===== src/rtl/pwm_seq_pkg.sv =====
// rtl/pwm_seq_pkg.sv - shared types and sizing helpers for the PWM set sequencer
package pwm_seq_pkg;

   typedef enum logic [1:0] {
      IDLE  = 2'd0,
      ARMED = 2'd1,
      RUN   = 2'd2
   } seq_state_t;

   localparam int CH_NUM_DEF    = 4;
   localparam int CRX_WIDTH_DEF = 16;
   localparam int SET_WIDTH     = CH_NUM_DEF * CRX_WIDTH_DEF;

   // Occupancy must represent 0..depth inclusive.
   function automatic int occ_width(input int depth);
      return $clog2(depth) + 1;
   endfunction

endpackage


===== src/rtl/pwm_seq_fifo.sv =====
// rtl/pwm_seq_fifo.sv - first-word fall-through set FIFO with flush
module pwm_seq_fifo
   import pwm_seq_pkg::*;
#(
   parameter int W     = SET_WIDTH,
   parameter int DEPTH = 8,
   parameter int CW    = occ_width(DEPTH)
) (
   input  logic          clk,
   input  logic          rst_n,
   input  logic          push,
   input  logic          pop,
   input  logic          flush,
   input  logic [W-1:0]  wdata,
   output logic [W-1:0]  rdata,
   output logic          full,
   output logic          empty,
   output logic [CW-1:0] count
);

   localparam int AW = $clog2(DEPTH);

   logic [W-1:0]  mem [DEPTH];
   logic [AW-1:0] wptr;
   logic [AW-1:0] rptr;
   logic          do_push;
   logic          do_pop;

   assign full    = (count == CW'(DEPTH));
   assign empty   = (count == '0);
   assign do_push = push && !full;
   assign do_pop  = pop && !empty;
   assign rdata   = mem[rptr];

   always_ff @(posedge clk or negedge rst_n) begin
      if (!rst_n) begin
         wptr  <= '0;
         rptr  <= '0;
         count <= '0;
      end else if (flush) begin
         wptr  <= '0;
         rptr  <= '0;
         count <= '0;
      end else begin
         if (do_push) wptr <= wptr + 1'b1;
         if (do_pop)  rptr <= rptr + 1'b1;
         case ({do_push, do_pop})
            2'b10:   count <= count + 1'b1;
            2'b01:   count <= count - 1'b1;
            default: count <= count;
         endcase
      end
   end

   // Storage is not reset; the pointers alone define validity.
   always_ff @(posedge clk) begin
      if (do_push && !flush) mem[wptr] <= wdata;
   end

endmodule


===== src/rtl/pwm_seq_ctrl.sv =====
// rtl/pwm_seq_ctrl.sv - period-synchronous compare-set sequencer for the 4-channel PWM timer
module pwm_seq_ctrl
   import pwm_seq_pkg::*;
#(
   parameter int CRX_WIDTH  = CRX_WIDTH_DEF,
   parameter int CH_NUM     = CH_NUM_DEF,
   parameter int FIFO_DEPTH = 8,
   parameter int RPT_WIDTH  = 8,
   parameter int LW_THRESH  = 2,
   parameter int CW         = occ_width(FIFO_DEPTH)
) (
   input  logic                        clk_i,
   input  logic                        rst_n_i,
   input  logic                        start_i,
   input  logic                        stop_i,
   input  logic                        flush_i,
   input  logic [RPT_WIDTH-1:0]        rpt_i,
   input  logic                        wr_valid_i,
   output logic                        wr_ready_o,
   input  logic [CH_NUM*CRX_WIDTH-1:0] wr_data_i,
   input  logic                        period_end_i,
   output logic [CH_NUM*CRX_WIDTH-1:0] cr_o,
   output logic                        cr_upd_o,
   output logic                        busy_o,
   output logic [CW-1:0]               elem_cnt_o,
   output logic                        lw_o,
   output logic                        udf_o,
   input  logic                        udf_clr_i
);

   localparam int WORD_W = CH_NUM * CRX_WIDTH;

   seq_state_t            state;
   logic [RPT_WIDTH-1:0]  hold;
   logic [WORD_W-1:0]     head;
   logic                  fifo_full;
   logic                  fifo_empty;
   logic                  period_act;
   logic                  pop;
   logic                  udf_set;

   assign wr_ready_o = !fifo_full;
   assign busy_o     = (state != IDLE);

   // A period boundary only counts when the sequencer is live and not being stopped.
   assign period_act = period_end_i && !stop_i && (state != IDLE);
   assign pop        = period_act && !fifo_empty &&
                       ((state == ARMED) || ((state == RUN) && (hold == '0)));
   assign udf_set    = period_act && fifo_empty && (state == RUN) && (hold == '0);

   pwm_seq_fifo #(
      .W     (WORD_W),
      .DEPTH (FIFO_DEPTH),
      .CW    (CW)
   ) u_fifo (
      .clk   (clk_i),
      .rst_n (rst_n_i),
      .push  (wr_valid_i),
      .pop   (pop),
      .flush (flush_i),
      .wdata (wr_data_i),
      .rdata (head),
      .full  (fifo_full),
      .empty (fifo_empty),
      .count (elem_cnt_o)
   );

   always_ff @(posedge clk_i or negedge rst_n_i) begin
      if (!rst_n_i) begin
         state    <= IDLE;
         cr_o     <= '0;
         hold     <= '0;
         cr_upd_o <= 1'b0;
         udf_o    <= 1'b0;
         lw_o     <= 1'b0;
      end else begin
         cr_upd_o <= 1'b0;
         lw_o     <= busy_o && (elem_cnt_o <= CW'(LW_THRESH));

         if (udf_set)        udf_o <= 1'b1;
         else if (udf_clr_i) udf_o <= 1'b0;

         if (pop) begin
            cr_o     <= head;
            cr_upd_o <= 1'b1;
            hold     <= (rpt_i == '0) ? '0 : rpt_i - 1'b1;
         end else if (period_act && (state == RUN) && (hold != '0)) begin
            hold <= hold - 1'b1;
         end

         if (stop_i) begin
            state <= IDLE;
         end else begin
            case (state)
               IDLE:    if (start_i) state <= ARMED;
               ARMED:   if (pop) state <= RUN;
               RUN:     if (udf_set) state <= ARMED;
               default: state <= IDLE;
            endcase
         end
      end
   end

endmodule


===== config.mk =====
export PLATFORM = ihp-sg13g2
export DESIGN_NAME = pwm_seq_ctrl
export DESIGN_NICKNAME = d
export VERILOG_FILES = /design/src/rtl/pwm_seq_pkg.sv /design/src/rtl/pwm_seq_fifo.sv /design/src/rtl/pwm_seq_ctrl.sv
export SDC_FILE = /design/constraint.sdc
export NUM_CORES = 1
export LEC_CHECK = 0
export BUFFER_PORTS_ARGS = -buffer_cell sg13g2_buf_2
export CAP_MARGIN = 30
export CORE_MARGIN = 25
export CORE_UTILIZATION = 25
export DETAILED_ROUTE_END_ITERATION = 8
export GPL_TIMING_DRIVEN = 0
export PLACE_DENSITY_LB_ADDON = 0.2
export SETUP_SLACK_MARGIN = 0.15
export SLEW_MARGIN = 5
export SYNTH_ARGS = -nofsm -noshare
export SYNTH_HDL_FRONTEND = slang
export SYNTH_SLANG_ARGS = --single-unit

===== constraint.sdc =====
create_clock -name clk_i -period 2.6 [get_ports clk_i]
set_clock_uncertainty 0.2 [all_clocks]
set_input_delay 0.39 -clock clk_i [delete_from_list [all_inputs] [get_ports clk_i]]
set_output_delay 0.39 -clock clk_i [all_outputs]
set_load 0.02 [all_outputs]

-- Word-level counts from Yosys, hierarchy flattened
Memory sizes are Yosys's and may differ from the RTL's. A register that Yosys moved wholly into a read port is not among the register bits.
Index checks and enable logic that the tools add are counted.
- reductions and logical operators: 32
- $add $sub $neg: 6
- equality and inequality tests: 8
- $lt $le $gt $ge: 1
- muxes and demuxes: 19
- operator list (operator ; count):
    two-way mux 8 bit ; 3
    logical NOT 8 bit ; 2
    subtractor 8 x 1 -> 8 bit, second input constant ; 2
    logical AND 1 bit ; 14
    two-way mux 3 bit ; 4
    nonzero test 2 bit ; 5
    two-way mux 2 bit ; 4
    one-hot mux 4 bit (2 select lines) ; 1
    nonzero test 8 bit ; 1
    adder 3 x 1 -> 3 bit, second input constant ; 2
    inequality test 3 bit, second input constant ; 2
    one-hot mux 2 bit (3 select lines) ; 1
    logical NOT 1 bit ; 5
    two-way mux 1 bit ; 5
    adder 4 x 1 -> 4 bit, second input constant ; 1
    == test 2 x 1 -> 1 bit, second input constant ; 2
    == test 2 bit, second input constant ; 2
    == test 4 bit, second input constant ; 1
    less-or-equal comparator 4 x 2 -> 1 bit, second input constant ; 1
    logical NOT 4 bit ; 1
    two-way mux 4 bit ; 1
    subtractor 4 x 1 -> 4 bit, second input constant ; 1
    inequality test 3 x 2 -> 1 bit, second input constant ; 1
    AND reduction 3 bit ; 1
    3 further kinds ; 3
- output and inout port bits: 73
- register bits after elaboration: 23
- logic and storage cells: 75
- memory bits (writable): 512
- input port bits: 80
- memories: 1
- memory list (name ; depth ; bits a word ; read ports ; clocked after memory_dff ; write ports ; RTL line ; source):
    u_fifo.mem ; 8 ; 64 ; 1 ; 1 ; 1 ; pwm_seq_fifo.sv:23 ; logic [W-1:0] mem [DEPTH];

-- Logic depth before layout (Yosys ltp)
Gate-level depths: netlist (run 1).
- depth in word-level cells: 9
- depth in mapped cells: 10
- mapped depth without buffers: 6

-- By module
Synthesis (run 1) repeated with hierarchy kept, for this count alone.
- cells, all modules: 1707
- area, all modules: 50872.1 um2
- by module, submodules not included (module ; area an instance (um2) ; cells each ; instances ; sequential area each (um2)):
    pwm_seq_fifo ; 44957.2 ; 1472 ; 1 ; 25572.2
    pwm_seq_ctrl ; 5914.9 ; 235 ; 1 ; 3772.1

-- Least setup slack after synthesis (run 1)
No wires, ideal clock.
- kind: in2reg
- start: input wr_valid_i
- end: memory u_fifo.mem[0][0] (netlist bit)
- setup slack: 1.058 ns
- arrival time: 1.220 ns
- required time: 2.278 ns
- setup time: 0.122 ns
- path buffers: 3
- stages on the path: 8
- path through: buf_8 > inv_1 > a21oi_2 > nand2b_2 > nor4_2 > buf_8 > buf_16 > mux2_1
- longest elaborated chain between the ends: 4
- ends and longest elaborated chain (element ; RTL line ; source):
    from (decl) ; pwm_seq_ctrl.sv:18 ; input logic wr_valid_i,
    logical AND 1 bit ; pwm_seq_fifo.sv:31 ; assign do_push = push && !full;
    logical AND 1 bit ; pwm_seq_fifo.sv:57 ; if (do_push && !flush) mem[wptr] <= wdata;
    two-way mux 1 bit ; pwm_seq_fifo.sv:57 ;
    two-way mux 1 bit (implied by the code) ; pwm_seq_fifo.sv:57 ;
    to (decl) ; pwm_seq_fifo.sv:23 ;
Every way passes these cells.

==> impl_metrics.toml, run 1 <==
[outcome]
run_status = "finished with violations"
failed_checks = "max-fanout violations"

[clocking]
cts_made_buffers = 92
cts_root_buffer = "sg13g2_buf_16"
cts_post_setup_buffers_inserted = 0
cts_max_path_buffers = 3
clock_tree.htree_level_count = 4
tritoncts = "built"
worst_skew_pair.late_latency_ns = 0.34
clock-sinks = 599
cts.reportedPaths.clkPinSlew_ns = 0.03

[setup_path]
worst-r2r-setup-slack_ns = 0.31
regToRegEndpoint = "cr_o[45]$_DFFE_PN0P_"
worstPathRequired_ns = 2.62
timing.critical_path.to_type = "register"
cp.arrival_ns = 2.32
critical_path.reg2reg.startpoint = "u_fifo.rptr[0]$_DFFE_PN0P_"
critPathMaxFanout = 8
path_class = "register to register"
kind_of_start_point_of_the_critical_path = "register"
worst-r2r-cell-count = 8

[sta]
report.final.slew_viol_count = 0
fanout_violations = 1
setup_viol = 0
tightestPinTransition_ns = 0.549
totalNegativeSetupSlack_ns = 0
finalCriticalPeriod_ns = 2.29
finalHoldViolCount = 0
maxClockFrequency_mhz = 436
final_worst_path_cycle_share_pct = 88.3
max_slew_margin_pct = 78.1
grt_setup_unrepaired = "no"

[routing]
wl_per_cell_um = 44.3
metal2_length_um = 60700
route.metal4.wl_um = 830
final_antenna_net_count = 0
drt_drc_violations_left = 0
metal3WireLength_um = 57100
wl_um = 119000
vias_per_cell = 5.94
initialDrtViolationCount = 608
drt_first_pass_iters = 4
dr.max_layer_used = "Metal5"
vias = 15900

[finish]
drive_above_1_share_pct = 14.8
layout_commonest_cell = "sg13g2_dfrbpq_1"
post-route-util_pct = 30.2
multi_input_area_sq_mm = 0.0180
filler_cell_count = 12800
most-common-layout-cells = "599 x sg13g2_dfrbpq_1, 512 x sg13g2_tiehi, 455 x sg13g2_mux2_1, 197 x sg13g2_buf_1, 138 x sg13g2_buf_2"
seqCellArea_sq_mm = 0.0293
area_growth_syn_to_layout_pct = 19.5
nNetsFinal = 2751

[power_and_ir_drop]
power.share.switching_pct = 17.9
pwr_density_cell_mw_per_mm2 = 445
power.static_leakage_uw = 9.18
power.share.combinational_pct = 11.6
cell_internal_power_uw = 22100
clkPwrFrac_pct = 30.8
p_seq_share_pct = 57.6
peak_supply_drop_v = 0.00778
power.switching_uw = 4830

[worst_hold_path]
hold-path-cell-count = 2
holdPathEnd = "cr_o[63]$_DFFE_PN0P_"
hp-class = "register to register"
hold_path_startpoint = "cr_o[63]$_DFFE_PN0P_"

[die]
core_area_sq_mm = 0.201
floorplan.die.width_um = 500
core.rowCount = 118
num_tap_cells = 0
ioPinCount = 153
die_height_um = 500
die_area_sq_mm = 0.250
initial_core_util_pct = 25.3

[grt]
global_route.overflow_total = 0
initial_antenna_violation_count = 9
first_global_vias = 18100
grt_pass1_wl_um = 166000
largest_net_degree_at_the_start_of_global_routing = 17
grt_util_overall_pct = 6.12

[placed_design]
hpwlAfterDp_um = 91300
finalWeightedCongestion = 0.485
numPortBuffers = 80

[synthesis]
synth.avg_cell_area_sq_um = 27.3
syn-cell-area_sq_mm = 0.0507
synth_cells = 1856
ys_seq_elements = 599
synth.lib_cells_used.distinct = 41
ys_warn_count = 1
synth_sequential_area_ratio_pct = 57.9

[run]
cap_violations = 0
==> synth_stat cells (all sizes together) <==
library cell  count  area [sq um]
a21o              2          25.4
a21oi            77           704
a221oi            4          58.1
a22oi             1          10.8
and2              1          9.07
and3              1          12.7
and4              1          16.3
buf             209          3280
dfrbpq          599         29300
inv               6          38.1
mux2            519          9530
mux4            128          4880
nand2            77           559
nand2b           11           105
nand3             6          54.4
nand3b            4          50.8
nor2             25           185
nor2b            73           666
nor3              8          79.8
nor4             10           163
o21ai            73           662
or2               6          56.2
or3               3          39.9
or4               1          14.5
tiehi             1          7.26
xnor2             8           116
xor2              2          29.0
==> layer usage <==
metal	up-vias	GRT usage, %
Metal5	-	0
Metal4	2	0.00990
Metal2	7421	13.9
Metal3	81	10.8
Metal1	8418	-
==> power groups by stage <==
stage               registers (uW)  clock network [uW]  logic (uW)
global route                 15700                8750        3490
CTS                          15500                8420        3220
floorplan                    15700                   0        2010
detailed placement           15600                   0        3190
global placement             15600                   0        3120
finish                       15500                8290        3130
==> worst max-delay path: stages, from the launching register on <==
cell             delay (ns)
sg13g2_dfrbpq_1        0.17
sg13g2_buf_2           0.17
sg13g2_buf_2           0.14
sg13g2_buf_1           0.22
sg13g2_buf_2           0.21
sg13g2_buf_1           0.46
sg13g2_mux4_1          0.35
sg13g2_a21oi_1         0.16
sg13g2_o21ai_1         0.08
==> worst max-delay path by stage <==
stage                                      startpoint                          end  slack, ns
final                      u_fifo.rptr[0]$_DFFE_PN0P_         cr_o[45]$_DFFE_PN0P_       0.31
after global routing      u_fifo.count[3]$_DFFE_PN0P_  u_fifo.mem[2][56]$_DFFE_PP_       0.15
after CTS                 u_fifo.count[3]$_DFFE_PN0P_  u_fifo.mem[6][49]$_DFFE_PP_       0.19
after detailed placement   u_fifo.rptr[2]$_DFFE_PN0P_         cr_o[59]$_DFFE_PN0P_      -0.26
after global placement                        rst_n_i         cr_o[14]$_DFFE_PN0P_       0.16
after floorplan                            wr_valid_i   u_fifo.mem[0][0]$_DFFE_PP_       1.06
==> flip-flops by register name, indices dropped and copies added, names as in the netlist <==
signal        cells
u_fifo.mem      512
cr_upd_o          1
hold              8
state             2
u_fifo.rptr       3
u_fifo.wptr       3
cr_o             64
u_fifo.count      4
lw_o              1
udf_o             1
==> cell type report <==
type,count,share of cell area (%)
diodes,5,0.0449
plain buffers,209,5.41
clock buffers,97,7.26
clock inverters,1,0.00898
inverters,6,0.0629
multi-input cells,1041,29.8
flip-flops and latches,599,48.4
tie cells,512,6.13
repair buffers,210,2.88
==> metrics by stage <==
stage / total power [uW] / setup slack (ns) / instance area, sq um / cells / hold WS, ns
detailed placement: 18800 / -0.255 / 56100 / 2575 / 0.0757
global placement: 18700 / 0.156 / 55100 / 2447 / 0.0743
finish: 26900 / 0.305 / 60600 / 2680 / 0.0790
CTS: 27200 / 0.187 / 60500 / 2675 / 0.0160
global route: 27900 / 0.150 / 60600 / 2675 / 0.0303
floorplan: 17700 / 1.06 / 54400 / 2367 / 0.0889
==> timing repair <==
item                                    in CTS  in global routing
hold buffers                                 2                  0
endpoints found under the setup margin     225                115
resized for setup                           13                 17
hold endpoints to repair                     3                  0
==> cell families (layout without fill, tap and decap cells) <==
family,Yosys count,in the layout,share of synthesized area (%)
flip-flops,599,599,57.9
XOR/XNOR,10,10,0.286
buffers and inverters,215,523,6.54
multiplexers,647,647,28.4
other,1,517,0.0143
AND/OR/NAND/NOR,227,227,3.97
AO/OA/AOI/OAI,157,157,2.88
(Power assumes the default switching activity.)
==> inputs of run 2 (changes only) <==
Clock period 2.6 ns to 2.1 ns, I/O delays scaled along.
==> impl_metrics.toml, run 2 (synthesis gave the netlist of run 1 again) <==
[setup_path]
timing.critical_path.slowest_cell_delay_ns = 0.40
crit_path_end = "u_fifo.mem[4][50]$_DFFE_PP_"
critical_path.reg2reg.startpoint = "u_fifo.count[3]$_DFFE_PN0P_"
worst-r2r-cell-count = 10
regToRegEndpoint = "u_fifo.mem[5][47]$_DFFE_PP_"
worstPathRequired_ns = 2.12
kind_of_start_point_of_the_critical_path = "input port"
worst-r2r-setup-slack_ns = 0.24
worstPathCellList = "dlygate4sd3_1, buf_8, nor2_1, nand2_1, nor2_1, buf_8, buf_4, buf_8, buf_2, mux2_1"
cp.arrival_ns = 1.90
cell_with_the_largest_stage_delay_on_the_worst_path = "sg13g2_dlygate4sd3_1"
path_class = "input port to register"
critPathMaxFanout = 8
cpMostUsedCell = "sg13g2_buf_8"
critPathLaunch = "flush_i"
timing.critical_path.to_type = "register"

[clocking]
clock-sinks = 599
cts.reportedPaths.clkPinSlew_ns = 0.02
cts_made_buffers = 92
cts_max_path_buffers = 3
clock_tree.htree_level_count = 4
tritoncts = "built"
cts_root_buffer = "sg13g2_buf_16"
worst_skew_pair.late_latency_ns = 0.34

[grt]
global_route.overflow_total = 0
grt_util_overall_pct = 6.14
largest_net_degree_at_the_start_of_global_routing = 17
first_global_vias = 18300
grt_pass1_wl_um = 167000
initial_antenna_violation_count = 7

[sta]
setup_viol = 0
tightestPinTransition_ns = 0.513
maxClockFrequency_mhz = 532
fanout_violations = 1
max_slew_margin_pct = 79.6
final_worst_path_cycle_share_pct = 89.5
grt_setup_unrepaired = "no"
totalNegativeSetupSlack_ns = 0
finalHoldViolCount = 0
report.final.slew_viol_count = 0
finalCriticalPeriod_ns = 1.88
finalWorstSetupSlack_ns = 0.220

[finish]
filler_cell_count = 12700
area_growth_syn_to_layout_pct = 22.3
drive_above_1_share_pct = 17.1
layout_commonest_cell = "sg13g2_dfrbpq_1"
nNetsFinal = 2802
largest_registers_ranked_by_flip_flop_count = "u_fifo.mem: 512 flops, cr_o: 64 flops, hold: 8 flops"
post-route-util_pct = 30.9
largest_reg_flops = 512
registers.top_by_ff_count = "u_fifo.mem"
most-common-layout-cells = "595 x sg13g2_dfrbpq_1, 512 x sg13g2_tiehi, 455 x sg13g2_mux2_1, 141 x sg13g2_buf_1, 139 x sg13g2_buf_2"

[run]
cap_violations = 0

[routing]
initialDrtViolationCount = 580
metal2_length_um = 61100
dr.max_layer_used = "Metal5"
wl_um = 119000
drt_first_pass_iters = 4
vias_per_cell = 5.89
route.metal4.wl_um = 603
vias = 16100
wl_per_cell_um = 43.6
drt_drc_violations_left = 0
metal3WireLength_um = 57100
final_antenna_net_count = 0

[outcome]
run_status = "finished with violations"
failed_checks = "max-fanout violations"

[die]
ioPinCount = 153
initial_core_util_pct = 25.3
floorplan.die.width_um = 500
die_area_sq_mm = 0.250
core_area_sq_mm = 0.201
core.rowCount = 118
die_height_um = 500
num_tap_cells = 0

[placed_design]
finalWeightedCongestion = 0.485
numPortBuffers = 80
dp_worst_setup_slack_ns = -0.755
hpwlAfterDp_um = 91300

[power_and_ir_drop]
pwr_density_cell_mw_per_mm2 = 540
power.static_leakage_uw = 9.12
peak_supply_drop_v = 0.0121

[worst_hold_path]
hold-path-cell-count = 2
hp-class = "input port to register"
[run 2: cell count changes in the layout (fill, tap and decap cells not counted), sizes merged]
cell         change
dlygate4sd3     +50
antennanp        -3
buf              +1
[run 2: per-layer routing]
layer   global-route usage (%)  vias up
Metal5                       0        -
Metal2                    13.9     7486
Metal1                       -     8510
Metal3                    10.8       70
Metal4                 0.00990       10
[run 2: critical path, delay by kind of cell]
family	cells	cell delay (ns)
buffers and inverters	6	1.08
AND/OR/NAND/NOR	3	0.29
multiplexers	1	0.20
[run 2: repair_timing]
action | CTS | global route
hold buffers | 51 | 1
resized for setup | 119 | 52
setup buffers | 1 | 0
endpoints found under the setup margin | 501 | 265
pin swaps | 1 | 0
hold endpoints to repair | 236 | 1
[run 2: layout make-up]
| type | instances | area (sq um) | area share (%) |
|---|---|---|---|
| diodes | 2 | 10.9 | 0.0176 |
| plain buffers | 209 | 3310 | 5.34 |
| clock buffers | 97 | 4400 | 7.10 |
| clock inverters | 1 | 5.44 | 0.00878 |
| inverters | 6 | 38.1 | 0.0615 |
| multi-input cells | 1041 | 18100 | 29.2 |
| flip-flops and latches | 599 | 29400 | 47.4 |
| tie cells | 512 | 3720 | 6.00 |
| repair buffers | 261 | 3060 | 4.94 |
[run 2: worst min-delay path by stage]
| stage | from | endpoint | slack [ns] |
|---|---|---|---|
| 2_1_floorplan | hold[7]$_DFFE_PN0P_ | hold[7]$_DFFE_PN0P_ | 0.09 |
| 3_3_place_gp | cr_o[49]$_DFFE_PN0P_ | cr_o[49]$_DFFE_PN0P_ | 0.07 |
| 3_5_place_dp | cr_o[54]$_DFFE_PN0P_ | cr_o[54]$_DFFE_PN0P_ | 0.08 |
| 4_1_cts | wr_data_i[49] | u_fifo.mem[5][49]$_DFFE_PP_ | 0.001 |
| 5_1_grt | wr_data_i[57] | u_fifo.mem[4][57]$_DFFE_PP_ | 0.0005 |
| 6_report | wr_data_i[47] | u_fifo.mem[7][47]$_DFFE_PP_ | 0.08 |
[run 2: power by group]
group | switching (uW) | internal, uW
clock | 3540 | 6710
sequential | 744 | 18500
combinational | 1730 | 2240
total | 6010 | 27400
[run 2: metrics by stage]
stage,hold WS [ns],cell area (sq um),total power (uW),cells
after floorplan,0.0889,54400,21900,2367
after global placement,0.0743,55100,23100,2447
after detailed placement,0.0757,56100,23300,2575
after CTS,0.00137,61700,33700,2725
after global routing,0.000474,62000,34600,2726
final,0.0764,62000,33400,2728
==> inputs of run 3 (changes only) <==
Settings changed: ABC_AREA set to 1, PLACE_DENSITY_LB_ADDON 0.2 to not set.
==> impl_metrics.toml, run 3 <==
[outcome]
run_status = "finished with violations"
failed_checks = "max-fanout violations"

[finish]
largest_reg_flops = 512
final_area_sq_mm = 0.0633
seqCellArea_sq_mm = 0.0294
final-instance-count-excl-fill = 4095
nNetsFinal = 4170
multi_input_area_sq_mm = 0.0170
layout_commonest_cell = "sg13g2_o21ai_1"
largest_registers_ranked_by_flip_flop_count = "u_fifo.mem: 512 flops, cr_o: 64 flops, hold: 8 flops"
most-common-layout-cells = "818 x sg13g2_o21ai_1, 594 x sg13g2_dfrbpq_1, 587 x sg13g2_nand2_1, 512 x sg13g2_tiehi, 323 x sg13g2_buf_2"
filler_cell_count = 12900
area_growth_syn_to_layout_pct = 26.6
drive_above_1_share_pct = 14.9
post-route-util_pct = 32.1
registers.top_by_ff_count = "u_fifo.mem"

[routing]
drt_first_pass_iters = 5
metal2_length_um = 75800
dr.max_layer_used = "Metal5"
vias_per_cell = 6.27
wl_um = 168000
vias = 25700
wl_per_cell_um = 40.9
final_antenna_net_count = 0
metal3WireLength_um = 78000
initialDrtViolationCount = 2047
drt_drc_violations_left = 0
route.metal4.wl_um = 12700

[setup_path]
cpMostUsedCell = "sg13g2_buf_1"
cp.arrival_ns = 2.02
worstPathRequired_ns = 2.12
crit_family = "buffers and inverters"
critPathMaxFanout = 8
path_class = "register to register"
timing.critical_path.slowest_cell_delay_ns = 0.29
cell_with_the_largest_stage_delay_on_the_worst_path = "sg13g2_buf_1"
timing.critical_path.to_type = "register"
critical_path.n_buffers_inverters = 6
worstPathCellList = "buf_1, inv_1, buf_1, buf_2, buf_1, buf_1, nand2b_1, o21ai_1, a22oi_1, o21ai_1"
kind_of_start_point_of_the_critical_path = "register"

[power_and_ir_drop]
power.share.combinational_pct = 11.4
cell_internal_power_uw = 26700
power.share.switching_pct = 20.0
pwr_density_cell_mw_per_mm2 = 526
power.static_leakage_uw = 8.72
clkPwrFrac_pct = 31.1
peak_supply_drop_v = 0.0203
power.switching_uw = 6650
finalPower_uw = 33300
p_seq_share_pct = 57.5

[sta]
grt_setup_unrepaired = "yes"
setup_viol = 0
finalHoldViolCount = 0
report.final.slew_viol_count = 0
max_slew_margin_pct = 83.1
fanout_violations = 2
tightestPinTransition_ns = 0.423
finalCriticalPeriod_ns = 2.00
final_worst_path_cycle_share_pct = 95.1
maxClockFrequency_mhz = 501

[worst_hold_path]
hp-class = "input port to register"

[synthesis]
ys_dominant_reg_cell = "sg13g2_dfrbpq_1"
synth_cells = 3071
synth.avg_cell_area_sq_um = 16.3
synth.lib_cells_used.distinct = 31
synth_area_leader_cell = "sg13g2_dfrbpq_1"
synth.most_common_cell = "sg13g2_o21ai_1"
ys_seq_elements = 599
synth_top_area_share_pct = 58.7
synth.cells.most_frequent = "818 x sg13g2_o21ai_1, 599 x sg13g2_dfrbpq_1, 588 x sg13g2_nand2_1"
syn-cell-area_sq_mm = 0.0500
ys_warn_count = 1
synth_sequential_area_ratio_pct = 58.7
top_area_cells_in_the_synthesized_netlist = "sg13g2_dfrbpq_1 59%, sg13g2_o21ai_1 15%, sg13g2_nand2_1 8.5%"

[die]
core.rowCount = 117
ioPinCount = 153
core_area_sq_mm = 0.197
num_tap_cells = 0
floorplan.die.width_um = 497
die_area_sq_mm = 0.247
die_height_um = 497
initial_core_util_pct = 25.3

[clocking]
cts.reportedPaths.clkPinSlew_ns = 0.03
cts_made_buffers = 92
worst_skew_pair.late_latency_ns = 0.36
clock_tree.htree_level_count = 4
clock-sinks = 599
cts_root_buffer = "sg13g2_buf_16"
cts_max_path_buffers = 3
tritoncts = "built"

[placed_design]
numPortBuffers = 151
hpwlAfterDp_um = 130000
dp.cells = 3962
placed_area_sq_mm = 0.0568
finalWeightedCongestion = 0.471

[grt]
largest_net_degree_at_the_start_of_global_routing = 17
initial_antenna_violation_count = 1
grt_util_overall_pct = 8.48
global_route.overflow_total = 0
first_global_vias = 24700
grt_pass1_wl_um = 226000

[run]
cap_violations = 0
-- run 3: cell count changes in the layout (fill, tap and decap cells not counted), moves of 56 or more --
cell,change
sg13g2_nand2_1,+510
sg13g2_a21oi_1,+145
sg13g2_buf_2,+184
sg13g2_nor2b_1,-56
sg13g2_o21ai_1,+745
sg13g2_mux4_1,-128
sg13g2_mux2_2,-64
sg13g2_inv_1,+289
sg13g2_mux2_1,-428
sg13g2_nand3_1,+75
-- run 3: what timing repair did --
item | CTS | global route
pin swaps | 7 | 8
setup endpoints to repair | 530 | 467
hold buffers | 4 | 8
setup buffers | 13 | 9
gates resized for setup | 297 | 133
hold endpoints to repair | 5 | 42
-- run 3: through the flow --
| step | setup WS [ns] | setup TNS [ns] | hold slack (ns) |
|---|---|---|---|
| 3_5_place_dp | -0.991 | -126.05 | 0.0788 |
| 4_1_cts | 0.113 | 0 | 0.00185 |
| 6_report | 0.103 | 0 | 0.0713 |
| 3_3_place_gp | -0.528 | -25.28 | 0.0752 |
| 5_1_grt | 0.0557 | 0 | 0.000301 |
| 2_1_floorplan | 0.421 | 0 | 0.0654 |
-- run 3: layout make-up --
cell class | count | share of cell area, %
diodes | 1 | 0.00860
clock inverters | 1 | 0.00860
repair buffers | 414 | 7.48
plain buffers | 232 | 3.78
clock buffers | 97 | 6.95
inverters | 299 | 2.61
flip-flops and latches | 599 | 46.4
multi-input cells | 1940 | 26.9
tie cells | 512 | 5.87
-- run 3: final timing paths --
| kind | from | endpoint | cells after the start | slack, ns |
|---|---|---|---|---|
| worst max-delay path | u_fifo.rptr[0]$_DFFE_PN0P_ | cr_o[38]$_DFFE_PN0P_ | 10 | 0.10 |
| worst min register to register | u_fifo.mem[4][29]$_DFFE_PP_ | u_fifo.mem[4][29]$_DFFE_PP_ | 2 | 0.08 |
| worst max register to register | u_fifo.rptr[0]$_DFFE_PN0P_ | cr_o[38]$_DFFE_PN0P_ | 10 | 0.10 |
| max in group asynchronous | rst_n_i | cr_o[1]$_DFFE_PN0P_ | 5 | 0.33 |
| min in group asynchronous | rst_n_i | udf_o$_DFFE_PN0P_ | 2 | 0.33 |
| worst min-delay path | start_i | state[0]$_DFFE_PN0P_ | 4 | 0.07 |
-- run 3: cells by family after synthesis --
group / Yosys count / synth area share, %
other: 1 / 0.0145
AOI/OAI and AO/OA: 1065 / 19.6
muxes: 27 / 0.980
and+or+nand+nor: 842 / 13.3
DFF: 599 / 58.7
xor gates and xnor gates: 6 / 0.174
buffers and inverters: 531 / 7.30
-- run 3: power groups by stage --
stage	registers, uW	logic (uW)	clock network (uW)
floorplan	19300	2050	0
global placement	19200	3510	0
detailed placement	19200	3660	0
CTS	19100	3750	10300
global route	19300	4270	10700
finish	19100	3800	10400
-- run 3: per-layer routing --
layer,vias up,GRT usage [%]
Metal5,-,0.106
Metal4,69,0.759
Metal3,1174,14.5
Metal2,12200,19.0
Metal1,12200,-
-- run 3: worst reg2reg max path: cells and delay by family (launching register included) --
kind                   cells  stage delay [ns]
buffers and inverters      6             1.10
AOI/OAI and AO/OA          3             0.30
DFF                        1             0.16
and+or+nand+nor            1             0.11
